<file path="src/rtl/ssp_uart_top.sv">
// Register-mapped 8N1 UART behind an SSP-style slave register port.
// Each direction has its own FIFO, and the line side supports RS-232 or RS-485.
module ssp_uart_top #(
    parameter int unsigned FIFO_DEPTH = 8,
    parameter int unsigned DATA_W     = 12
) (
    input  logic              Clk,
    input  logic              Rst,
    input  logic              SSP_SCK,
    input  logic              SSP_SSEL,
    input  logic [2:0]        SSP_RA,
    input  logic              SSP_WnR,
    input  logic              SSP_En,
    input  logic              SSP_EOC,
    input  logic [DATA_W-1:0] SSP_DI,
    output logic [DATA_W-1:0] SSP_DO,
    input  logic              RxD_232,
    input  logic              xCTS,
    input  logic              RxD_485,
    output logic              TxD_232,
    output logic              xRTS,
    output logic              TxD_485,
    output logic              xDE,
    output logic              IRQ
);

    localparam int unsigned PTR_W = $clog2(FIFO_DEPTH);
    localparam int unsigned CNT_W = PTR_W + 1;

    typedef enum logic [1:0] {RX_IDLE, RX_START, RX_DATA, RX_STOP} rx_state_t;

    // The serial clock is not needed: all register accesses are timed by Clk and SSP_EOC.
    logic unused_sck;
    assign unused_sck = SSP_SCK;

    // Register access decode
    logic sel, commit, wr_ucr, wr_tdr, wr_spr, rd_rdr, tfc, rfc;
    assign sel    = SSP_SSEL & SSP_En;
    assign commit = sel & SSP_EOC;
    assign wr_ucr = commit &  SSP_WnR & (SSP_RA == 3'd0);
    assign wr_tdr = commit &  SSP_WnR & (SSP_RA == 3'd2);
    assign wr_spr = commit &  SSP_WnR & (SSP_RA == 3'd4);
    assign rd_rdr = commit & ~SSP_WnR & (SSP_RA == 3'd3);
    assign tfc    = wr_ucr & SSP_DI[11];
    assign rfc    = wr_ucr & SSP_DI[10];

    logic              md, hs, tie, rie;
    logic [DATA_W-1:0] spr;

    always_ff @(posedge Clk) begin
        if (!Rst) begin
            md  <= 1'b0;
            hs  <= 1'b0;
            tie <= 1'b0;
            rie <= 1'b0;
            spr <= '0;
        end else begin
            if (wr_ucr) begin
                md  <= SSP_DI[9];
                hs  <= SSP_DI[8];
                tie <= SSP_DI[7];
                rie <= SSP_DI[6];
            end
            if (wr_spr) spr <= SSP_DI;
        end
    end

    // Transmit FIFO
    logic [7:0]       tx_mem [FIFO_DEPTH];
    logic [PTR_W-1:0] tx_wr, tx_rd;
    logic [CNT_W-1:0] tx_cnt;
    logic             tx_full, tx_push, tx_pop;
    logic [7:0]       tx_head;

    assign tx_full = (tx_cnt == CNT_W'(FIFO_DEPTH));
    assign tx_push = wr_tdr & ~tx_full;
    assign tx_head = tx_mem[tx_rd];

    always_ff @(posedge Clk) begin
        if (!Rst) begin
            tx_wr  <= '0;
            tx_rd  <= '0;
            tx_cnt <= '0;
        end else if (tfc) begin
            tx_wr  <= '0;
            tx_rd  <= '0;
            tx_cnt <= '0;
        end else begin
            if (tx_push) begin
                tx_mem[tx_wr] <= SSP_DI[7:0];
                tx_wr         <= tx_wr + PTR_W'(1);
            end
            if (tx_pop) tx_rd <= tx_rd + PTR_W'(1);
            case ({tx_push, tx_pop})
                2'b10:   tx_cnt <= tx_cnt + CNT_W'(1);
                2'b01:   tx_cnt <= tx_cnt - CNT_W'(1);
                default: tx_cnt <= tx_cnt;
            endcase
        end
    end

    // Receive FIFO
    logic [7:0]       rx_mem [FIFO_DEPTH];
    logic [PTR_W-1:0] rx_wr, rx_rd;
    logic [CNT_W-1:0] rx_cnt;
    logic             rx_full, rx_empty, rx_push, rx_pop, rx_done, rov;
    logic [7:0]       rx_sh;

    assign rx_full  = (rx_cnt == CNT_W'(FIFO_DEPTH));
    assign rx_empty = (rx_cnt == '0);
    assign rx_push  = rx_done & ~rx_full;
    assign rx_pop   = rd_rdr & ~rx_empty;

    always_ff @(posedge Clk) begin
        if (!Rst) begin
            rx_wr  <= '0;
            rx_rd  <= '0;
            rx_cnt <= '0;
            rov    <= 1'b0;
        end else if (rfc) begin
            rx_wr  <= '0;
            rx_rd  <= '0;
            rx_cnt <= '0;
            rov    <= 1'b0;
        end else begin
            if (rx_push) begin
                rx_mem[rx_wr] <= rx_sh;
                rx_wr         <= rx_wr + PTR_W'(1);
            end
            if (rx_done & rx_full) rov <= 1'b1;
            if (rx_pop) rx_rd <= rx_rd + PTR_W'(1);
            case ({rx_push, rx_pop})
                2'b10:   rx_cnt <= rx_cnt + CNT_W'(1);
                2'b01:   rx_cnt <= rx_cnt - CNT_W'(1);
                default: rx_cnt <= rx_cnt;
            endcase
        end
    end

    // Transmitter: the next frame loads on the last cycle of the stop bit, so there is no idle gap
    logic              tx_busy, tx_end;
    logic [9:0]        tx_shift;
    logic [3:0]        tx_idx;
    logic [DATA_W-1:0] tx_baud;

    assign tx_end = tx_busy & (tx_baud >= spr) & (tx_idx == 4'd9);
    assign tx_pop = (tx_cnt != '0) & (~hs | ~xCTS) & (~tx_busy | tx_end);

    always_ff @(posedge Clk) begin
        if (!Rst) begin
            tx_busy  <= 1'b0;
            tx_shift <= '1;
            tx_idx   <= '0;
            tx_baud  <= '0;
        end else if (tx_pop) begin
            tx_busy  <= 1'b1;
            tx_shift <= {1'b1, tx_head, 1'b0};
            tx_idx   <= '0;
            tx_baud  <= '0;
        end else if (tx_busy) begin
            if (tx_baud >= spr) begin
                tx_baud  <= '0;
                tx_shift <= {1'b1, tx_shift[9:1]};
                if (tx_idx == 4'd9) tx_busy <= 1'b0;
                else                tx_idx  <= tx_idx + 4'd1;
            end else begin
                tx_baud <= tx_baud + DATA_W'(1);
            end
        end
    end

    // Receiver: 2-flop synchroniser plus one history flop for falling-edge detection
    rx_state_t         rx_state;
    logic              rx_s1, rx_s2, rx_s3;
    logic [2:0]        rx_idx;
    logic [DATA_W-1:0] rx_baud;

    assign rx_done = (rx_state == RX_STOP) & (rx_baud >= spr) & rx_s2;

    always_ff @(posedge Clk) begin
        if (!Rst) begin
            rx_s1    <= 1'b1;
            rx_s2    <= 1'b1;
            rx_s3    <= 1'b1;
            rx_state <= RX_IDLE;
            rx_idx   <= '0;
            rx_baud  <= '0;
            rx_sh    <= '0;
        end else begin
            rx_s1 <= md ? RxD_485 : RxD_232;
            rx_s2 <= rx_s1;
            rx_s3 <= rx_s2;
            case (rx_state)
                RX_IDLE: begin
                    rx_baud <= '0;
                    if (~rx_s2 & rx_s3) rx_state <= RX_START;
                end
                RX_START: begin
                    if (rx_baud >= (spr >> 1)) begin
                        rx_baud  <= '0;
                        rx_idx   <= '0;
                        rx_state <= rx_s2 ? RX_IDLE : RX_DATA;
                    end else begin
                        rx_baud <= rx_baud + DATA_W'(1);
                    end
                end
                RX_DATA: begin
                    if (rx_baud >= spr) begin
                        rx_baud <= '0;
                        rx_sh   <= {rx_s2, rx_sh[7:1]};
                        rx_idx  <= rx_idx + 3'd1;
                        if (rx_idx == 3'd7) rx_state <= RX_STOP;
                    end else begin
                        rx_baud <= rx_baud + DATA_W'(1);
                    end
                end
                RX_STOP: begin
                    if (rx_baud >= spr) begin
                        rx_baud  <= '0;
                        rx_state <= RX_IDLE;
                    end else begin
                        rx_baud <= rx_baud + DATA_W'(1);
                    end
                end
                default: rx_state <= RX_IDLE;
            endcase
        end
    end

    // Registered line-side outputs; the inactive pin idles high
    always_ff @(posedge Clk) begin
        if (!Rst) begin
            TxD_232 <= 1'b1;
            TxD_485 <= 1'b1;
            xDE     <= 1'b0;
            xRTS    <= 1'b0;
            IRQ     <= 1'b0;
        end else begin
            TxD_232 <= md ? 1'b1 : tx_shift[0];
            TxD_485 <= md ? tx_shift[0] : 1'b1;
            xDE     <= md & tx_busy;
            xRTS    <= hs & rx_full;
            IRQ     <= (rie & ~rx_empty) | (tie & (tx_cnt == '0) & ~tx_busy);
        end
    end

    logic [11:0] usr, rdr;
    assign usr = {4'(rx_cnt), 4'(tx_cnt), rov, tx_busy, tx_full, ~rx_empty};
    assign rdr = rx_empty ? 12'h000 : {4'h0, rx_mem[rx_rd]};

    always_comb begin
        SSP_DO = '0;
        if (sel) begin
            case (SSP_RA)
                3'd0:    SSP_DO = DATA_W'({2'b00, md, hs, tie, rie, 6'b000000});
                3'd1:    SSP_DO = DATA_W'(usr);
                3'd3:    SSP_DO = DATA_W'(rdr);
                3'd4:    SSP_DO = spr;
                default: SSP_DO = '0;
            endcase
        end
    end

endmodule

</file>
<file path="config.mk">
export PLATFORM = ihp-sg13g2
export DESIGN_NAME = ssp_uart_top
export DESIGN_NICKNAME = d
export VERILOG_FILES = /design/src/rtl/ssp_uart_top.sv
export SDC_FILE = /design/constraint.sdc
export NUM_CORES = 1
export LEC_CHECK = 0
export BUFFER_PORTS_ARGS = -buffer_cell sg13g2_buf_1
export CORE_MARGIN = 24
export CORE_UTILIZATION = 40
export CTS_BUF_LIST = sg13g2_buf_8
export DETAILED_ROUTE_END_ITERATION = 6
export GPL_ROUTABILITY_DRIVEN = 0
export PLACE_DENSITY_LB_ADDON = 0.12
export SYNTH_ARGS = -nofsm -noshare
export SYNTH_HDL_FRONTEND = slang
export SYNTH_SLANG_ARGS = --single-unit
</file>
<file path="constraint.sdc">
create_clock -name Clk -period 4.1 [get_ports Clk]
set_clock_uncertainty 0.2 [all_clocks]
set_input_delay 0.82 -clock Clk [delete_from_list [all_inputs] [get_ports Clk]]
set_output_delay 0.82 -clock Clk [all_outputs]
set_load 0.01 [all_outputs]
</file>
# Word-level counts from Yosys, hierarchy flattened
# Memories as Yosys holds them, arrays and structs flattened. A register that Yosys moved wholly into a read port is not among the register bits.
# Cells that the tools add are included.
[totals]
romBits = 0
out_inout_bits = 17
memories = 2
regBits = 96
word_cells = 164
latch_bits = 0
ram_bits = 128
[mem_list]
columns = ["name", "depth", "word_bits", "rd", "rd_clocked_by_memory_dff", "wr", "line", "rtl"]
rows = [
  ["rx_mem", 8, 8, 1, 1, 1, "103", "logic [7:0] rx_mem [FIFO_DEPTH];"],
  ["tx_mem", 8, 8, 1, 1, 1, "69", "logic [7:0] tx_mem [FIFO_DEPTH];"],
]
[classes]
order_cmp = 3
shifts = 0
mul = 0
div_mod_pow = 0
bitwise = 39
n_reduce_logical = 21
eq_ne = 20
n_addsub = 12
n_mux = 39
[ops]
columns = ["cell", "n"]
rows = [
  ["$mux W12", 4],
  ["$pmux W12 S4", 1],
  ["$pmux W12 S3", 1],
  ["$mux W9", 3],
  ["$and A1 B1 Y1", 26],
  ["$add A12 B1 Y12 const B", 2],
  ["$ge A12 B12 Y1", 2],
  ["$mux W3", 6],
  ["$pmux W4 S2", 2],
  ["$add A3 B1 Y3 const B", 5],
  ["$mux W1", 13],
  ["$add A4 B1 Y4 const B", 3],
  ["$eq A4 B4 Y1 const B", 3],
  ["$ge A12 B11 Y1", 1],
  ["$mux W2", 6],
  ["$not A1 Y1", 10],
  ["$reduce_bool A2 Y1", 5],
  ["$reduce_or A2 Y1", 5],
  ["$eq A2 B2 Y1 const B", 4],
  ["$logic_not A4 Y1", 2],
  ["$mux W8", 1],
  ["$ne A2 B2 Y1 const B", 4],
  ["$pmux W2 S4", 1],
  ["$sub A4 B1 Y4 const B", 2],
  ["13 further kinds", 22],
]

# Longest topological paths before layout
# Gate-level depths: netlist of run 1.
[depth]
depth_word = 9
ltp_mapped = 12
mapped_depth_nobuf = 8

# Least setup slack after synthesis of run 1
# No wires, ideal clock.
[synth_timing]
path_kind = "input port to output port"
from = "input SSP_RA[2]"
to = "output SSP_DO[2]"
arrival_ps = 1554
path_slack_ps = 1526
path_stages = 7
t_required_ps = 3080
cell_sequence = "buf_4 nor2_1 nor2b_1 and2_1 buf_1 a21oi_1 nor2_1"
[synth_between]
elab_chain_len = 3
elab_cells_between_ends = 6
cone_classes = "eq/ne: 3; mux: 2; reduce/logical: 1"
[synth_lines]
columns = ["item", "line", "rtl"]
rows = [
  ["start, declared", "11", "input logic [2:0] SSP_RA,"],
  ["$eq A3 B3 Y1 (tied with other cells)", "254", "case (SSP_RA)"],
  ["$pmux W12 S4 (*)", "254", ""],
  ["$mux W12 (*)", "253", "if (sel) begin"],
  ["end, declared", "16", "output logic [DATA_W-1:0] SSP_DO,"],
]
# Every way passes the cells marked *; elsewhere a longest branch is shown, timed or not.

# Worst setup path in the final report of run 1
[layout_timing]
from = "input SSP_RA[0]"
to = "output SSP_DO[5]"
# The elaborated chain is that of the path after synthesis.

==> metrics, run 1 <==
MaxCap Viol Count=0; post-synthesis register bit count=230; most common cell in the synthesized netlist=dfrbpq_1; FF+latch area=11300 um2; leading cell types by count after synthesis=dfrbpq_1, mux2_1, nor2_1; class of the worst hold path=register to register; Layout Nets=1358; max-fanout violation count=0; hpwl dp=27800 um; largest net degree at the start of global routing=9; # rows=60; CTS buffer count=38; wire length per cell=28.4 um; Peak Freq=0.321 GHz; Starting DRT DRC Count=346; tap cells=0; Hold Fails Final Rpt=0; Synth top area share=0.526; Syn Area/Cell=20.0 um2; post-layout minimum cycle time=3120 ps; crit end category=primary output; H-tree depth=3; outcome=complete, no violations; initial core utilization=0.409; # port buffers=40; post-cts sizing count=0; crit-path max cell delay=260 ps; layout cell share with drive strength beyond 1=0.0382; clock sinks=230; largest area contributor in the netlist=dfrbpq_1; die width=279 um; via count=7782; postcts setup bufs=0; core area=52400 um2; I/O pins=42; WP data arrival=2100 ps; first-pass GRT wire length=58000 um; vias per std cell=5.82; initial antenna violation count=0; Congestion Overflow GR=0; Synth Instances=1072; relative slew slack=0.720; Peak supply drop=0.00398 V; Worst Path Class, Setup=primary input to primary output; fin crit share=0.761; drt pass-1 iters=4; vias in the first global route=8303; Lkg Pwr=1880 nW; ys flop type=dfrbpq_1; CP required=3080 ps; synthesized area=21400 um2; maximum clock path buffer count=3; R2R cell count=9; Cell Pwr Density=215 nW/um2; final WL=38000 um; endpoints failing setup=0; ANT cells=0; startpoint types=primary input; die area=78000 um2; Placed Area=22800 um2; footprint of the multi-input gates=8990 um2; Clock Latency Late Sink=290 ps; RSZ-0062 raised after global routing=no; ranking of synthesized cells by area=dfrbpq_1, mux2_1, mux4_1; setup TNS=0 ps; ANT nets after route=0; area grow syn2layout=11.3%; worst path cell trace=buf_1, inv_1, nor2_1, nor2b_1, and2_1, a21oi_1, nor2_1, buf_1; Worst Path Max Fanout=7; Design Area, Final=23800 um2; Die Span Y=279 um; CP max-delay cell=and2_1; sequential share of the synthesized area=0.526; CTS tree=built; WHS Path Cells=2; worst-margin pin slew=702 ps; clk slew on worst S/H paths=30 ps; Residual DRC=0; GRT Util Overall=0.0649; hold-fix buffer count after cts=0; Max Slew Vio Count=0; Yosys cell types=37; synth warn=1; FILL cells=3095; CTS Root Cell=buf_8
power breakdown:
part / switching [mW] / internal (mW)
Clock: 0.590 / 0.739
Sequential: 0.0494 / 3.16
Combinational: 0.270 / 0.309
Total: 0.909 / 4.20
stage by stage:
| stage | worst slack (ps) | power [mW] | hold WS, ps | util | cells |
|---|---|---|---|---|---|
| after floorplan | 1530 | 3.72 | 52.6 | - | 1301 |
| after detailed placement | 886 | 3.82 | 104 | 0.436 | 1293 |
| after CTS | 998 | 5.15 | 114 | 0.455 | 1336 |
| final | 981 | 5.12 | 112 | 0.455 | 1336 |
| after global routing | 821 | 5.29 | 124 | 0.455 | 1336 |
| after global placement | 913 | 3.82 | 105 | 0.436 | 1293 |
area by class of cell:
class	instances	share of cell area
tie cells	230	0.0701
clock buffers	41	0.0406
repair buffers	99	0.0302
inverters	35	0.00800
multi-input cells	699	0.378
flip-flops and latches	230	0.473
clock inverters	2	0.000457
kinds of logic after synthesis:
| family | count (synthesis) | synth area share |
|---|---|---|
| AOI/OAI and AO/OA | 143 | 0.0682 |
| xor gates and xnor gates | 33 | 0.0224 |
| buffers and inverters | 142 | 0.0532 |
| DFF | 230 | 0.526 |
| muxes | 191 | 0.192 |
| other | 1 | 0.000339 |
| and+or+nand+nor | 332 | 0.138 |
sequential cells by signal, summed over array words and instances, names as in the netlist, 2 cells and up, named ones only:
signal,flops
rx_baud,12
spr,12
rx_state,2
rx_sh,8
tx_idx,4
rx_mem,64
tx_shift,9
rx_idx,3
tx_mem,64
tx_cnt,4
tx_wr,3
rx_cnt,4
tx_rd,3
tx_baud,12
rx_rd,3
rx_wr,3
path summary, 6_finish.rpt:
| check | startpoint | slack [ps] | to |
|---|---|---|---|
| max | SSP_RA[0] | 980 | SSP_DO[5] |
| min reg2reg | rx_idx[2] | 110 | rx_idx[2] |
| max reg2reg | spr[7] | 1440 | rx_mem[1][2] |
| min | rx_idx[2] | 110 | rx_idx[2] |
cells in the final DEF, fill, tap and decap left out, types with 10 or more instances in the layout:
cell,count
nor2b_1,17
buf_8,41
and3_1,11
nor3_1,16
a22oi_1,18
a221oi_1,12
mux2_1,159
buf_1,99
a21oi_1,43
nor2_1,88
nand2b_1,39
inv_1,37
nand3_1,31
and2_1,31
a21o_1,15
tiehi,230
xor2_1,10
o21ai_1,53
xnor2_1,23
mux4_1,32
dfrbpq_1,230
nand2_1,59
worst max-delay path: cells and delay by family:
kind,cells,cell delay (ps)
AO/OA/AOI/OAI,1,190
AND/OR/NAND/NOR,4,810
buffers and inverters,3,280
per-layer routing:
layer,track usage,routed length [um]
Metal2,0.150,19400
Metal5,0,12
Metal3,0.113,17800
Metal4,0,669
(Power assumes the default switching activity.)
==> run 2: changes to the inputs <==
==> constraint.sdc (replaced) <==
create_clock -name Clk -period 3.2 [get_ports Clk]
set_clock_uncertainty 0.2 [all_clocks]
set_input_delay 0.64 -clock Clk [delete_from_list [all_inputs] [get_ports Clk]]
set_output_delay 0.64 -clock Clk [all_outputs]
set_load 0.01 [all_outputs]
==> metrics, run 2 (same netlist as run 1, synthesis figures left out) <==
Max Slew Vio Count=0; Layout Nets=1364; first-pass GRT wire length=56700 um; clk slew on worst S/H paths=30 ps; ANT cells=0; Final WS setup=484 ps; final WL=37600 um; biggest regs=rx_mem x64, tx_mem x64; Starting DRT DRC Count=261; sequential power share=0.628; Metal4 WL post-DR=422 um; Sw Ratio=0.177; relative slew slack=0.786; RSZ-0062 raised after global routing=no; hold-fix buffer count after cts=0; WHS Path Cells=2; fin crit share=0.849; worst r2r dst=rx_mem[7][1]; Lkg Pwr=1880 nW; Hold Fails Final Rpt=0; # rows=60; routed length on Metal2=19500 um; H-tree depth=3; postcts setup bufs=0; ANT nets after route=0; Peak supply drop=0.00466 V; Comb power frac=0.112; GR Layer Usage Metal4=0.000497; layout cell share with drive strength beyond 1=0.0380; WP data arrival=1880 ps; startpoint types=primary input; GRT Util Overall=0.0634; Residual DRC=0; Most Crowded Layer GR=Metal2; MaxCap Viol Count=0; crit end category=primary output; die width=279 um; Congestion Overflow GR=0; max-fanout violation count=0; core area=52400 um2; post-cts sizing count=0; setup TNS=0 ps; Hold Path End=rx_idx[2]; area grow syn2layout=11.5%; worst-margin pin slew=537 ps; via count=7867; initial antenna violation count=0; Worst Path Class, Setup=primary input to primary output; cell internal pwr=5.39 mW; WHS=111 ps; # port buffers=40; Peak Freq=0.368 GHz; die area=78000 um2; Cell Pwr Density=274 nW/um2; hpwl dp=27800 um; min-delay src=rx_idx[2]; RR Startpoint=spr[7]; Worst Path Max Fanout=7; outcome=complete, no violations; drt pass-1 iters=4; Clock Latency Late Sink=280 ps; post-layout minimum cycle time=2720 ps; Reg2Reg Setup Slack=700 ps; tap cells=0; Metal3 Use GR=0.109; clock sinks=230; Die Span Y=279 um; I/O pins=42; worst setup path start=SSP_RA[0]; vias per std cell=5.86; Setup WS pre-CTS=500 ps; CTS tree=built; Clk pwr share=0.260; fin util=0.456; CP required=2360 ps; initial core utilization=0.409; class of the worst hold path=register to register; Metal3 routed WL=17600 um; CTS buffer count=38; Metal2 usage=0.147; P_sw=1.16 mW; R2R cell count=8; commonest non-fill, non-tap cells in the layout=dfrbpq_1, tiehi, mux2_1; endpoints failing setup=0; maximum clock path buffer count=3; CTS Root Cell=buf_8; vias in the first global route=8132; largest net degree at the start of global routing=9; Total Power=6.55 mW; wire length per cell=28.0 um
[run 2: routing by layer]
metal / share of wire / vias to the layer above
Metal5: 0 / -
Metal2: 0.52 / 3565
Metal4: 0.011 / 0
Metal3: 0.47 / 68
Metal1: - / 4234
[run 2: power groups by stage]
| stage | Sequential, mW | Combinational [mW] | Clock [mW] |
|---|---|---|---|
| finish | 4.11 | 0.734 | 1.70 |
| global route | 4.12 | 0.812 | 1.84 |
| CTS | 4.11 | 0.739 | 1.73 |
| detailed placement | 4.15 | 0.735 | 0 |
| global placement | 4.15 | 0.733 | 0 |
| floorplan | 4.11 | 0.661 | 0 |
[run 2: per-stage QoR]
step | instance area (um2) | std cells
CTS | 23900 | 1342
detailed placement | 22900 | 1299
global placement | 22900 | 1299
finish | 23900 | 1342
global route | 23900 | 1342
floorplan | 23100 | 1301
[run 2: area by class of cell]
class	count	area, um2
inverter	35	191
sequential	230	11300
fill	3081	28500
clock inverter	2	10.9
tie	230	1670
clock buffer	41	967
timing repair buffer	105	762
multi-input combinational	699	8990
[run 2: worst max path at each step]
stage                endpoint  slack, ps  depth (start not counted)
floorplan           SSP_DO[2]        990                          7
global placement    SSP_DO[1]        520                          8
detailed placement  SSP_DO[5]        500                          7
CTS                 SSP_DO[5]        490                          8
global route        SSP_DO[7]        370                          7
finish              SSP_DO[5]        480                          8
[run 2: critical path, cell delays in order]
cell and delay [ps]:
buf_1 70, inv_1 80, nor2_1 210, nor2b_1 250, and2_1 260, a21oi_1 170, nor2_1 80, buf_1 110
==> run 3: changes to the inputs <==
==> constraint.sdc (replaced) <==
create_clock -name Clk -period 2.24 [get_ports Clk]
set_clock_uncertainty 0.2 [all_clocks]
set_input_delay 0.448 -clock Clk [delete_from_list [all_inputs] [get_ports Clk]]
set_output_delay 0.448 -clock Clk [all_outputs]
set_load 0.01 [all_outputs]
==> metrics, run 3 (same netlist as run 1, synthesis figures left out) <==
outcome=complete, no violations; CTS buffer count=38; MaxCap Viol Count=0; highest routed layer=Metal4; endpoints failing setup=0; Die Span Y=279 um; Clock Latency Late Sink=280 ps; Residual DRC=0; I/O pins=42; worst path cell trace=buf_1, nor2b_1, a22oi_1, nor2_1, a21oi_1, nor2_1, buf_1; WP data arrival=1470 ps; Worst Path Class, Setup=primary input to primary output; commonest non-fill, non-tap cell in the layout=tiehi; ANT cells=0; core area=52400 um2; relative slew slack=0.859; # port buffers=40; class of the worst hold path=register to register; maximum clock path buffer count=3; H-tree depth=3; ANT nets after route=0; post-layout minimum cycle time=2110 ps; Placed Area=23200 um2; clock sinks=230; Metal3 routed WL=18000 um; postcts setup bufs=0; Design Area, Final=24200 um2; vias per std cell=5.75; Total Power=9.42 mW; via count=7874; FF+latch area=11300 um2; tap cells=0; vias in the first global route=8340; setup TNS=0 ps; RSZ-0062 raised after global routing=no; clk slew on worst S/H paths=30 ps; final WL=38100 um; CTS Root Cell=buf_8; die area=78000 um2; FILL cells=3017; max-fanout violation count=0; largest net degree at the start of global routing=9; Cell Pwr Density=390 nW/um2; worst-margin pin slew=352 ps; fin util=0.462; Congestion Overflow GR=0; footprint of the multi-input gates=9000 um2; fin crit share=0.944; hpwl dp=28200 um; first-pass GRT wire length=57800 um; initial core utilization=0.409; Metal4 WL post-DR=600 um; biggest regs=rx_mem x64, tx_mem x64; drt pass-1 iters=4; Final WS setup=126 ps; wire length per cell=27.8 um; Setup WS pre-CTS=57.6 ps; Hold Fails Final Rpt=0; crit end category=primary output; Starting DRT DRC Count=329; Lkg Pwr=1880 nW; GRT Util Overall=0.0641; DP Cell Count=1326; area grow syn2layout=12.9%; Max Slew Vio Count=0; Layout Nets=1391; routed length on Metal2=19500 um; initial antenna violation count=0; die width=279 um; layout cell share with drive strength beyond 1=0.0584; startpoint types=primary input; CTS tree=built; Peak supply drop=0.00938 V; post-route insts no fill=1369; CP required=1590 ps; Worst Path Max Fanout=8; crit-path max cell delay=330 ps; WHS=116 ps; commonest non-fill, non-tap cells in the layout=tiehi, dfrbpq_1, mux2_1; Peak Freq=0.473 GHz; CP max-delay cell=nor2b_1; # rows=60
[run 3: cell count changes in the layout (fill, tap and decap cells not counted), sizes merged]
cell | before | now
buf | 146 | 173
[run 3: final cells by class]
| cell class | count | area share |
|---|---|---|
| clock buffer | 41 | 0.0400 |
| clock inverter | 2 | 0.000450 |
| inverter | 35 | 0.00788 |
| multi-input combinational | 699 | 0.372 |
| sequential | 230 | 0.466 |
| tie | 230 | 0.0691 |
| timing repair buffer | 132 | 0.0438 |
[run 3: path summary, 6_finish.rpt]
path	from	to	slack (ps)	cells past startpoint
hold reg to reg	tx_mem[6][4]	tx_mem[6][4]	120	1
setup / recovery	SSP_RA[2]	SSP_DO[2]	130	7
setup reg to reg	rx_baud[9]	rx_mem[1][4]	170	10
hold / removal	tx_mem[6][4]	tx_mem[6][4]	120	1
[run 3: critical path, delay by kind of cell]
kind / cells / cell delay [ps]
AND/OR/NAND/NOR: 3 / 550
AO/OA/AOI/OAI: 2 / 260
buffers and inverters: 2 / 200
[run 3: timing repair]
action | CTS | global route
hold buffers | 0 | 0
resized for setup | 1 | 3
setup endpoints to repair | 1 | 7
[run 3: metal layers]
layer / global-route usage / up-vias
Metal3: 0.112 / 91
Metal5: 0 / -
Metal4: 0 / 0
Metal1: - / 4289
Metal2: 0.148 / 3494
[run 3: power breakdown]
group	switching [mW]	internal, mW	total [mW]
Sequential	0.105	5.78	5.88
Combinational	0.491	0.624	1.11
Clock	1.07	1.35	2.42
Total	1.66	7.75	9.42
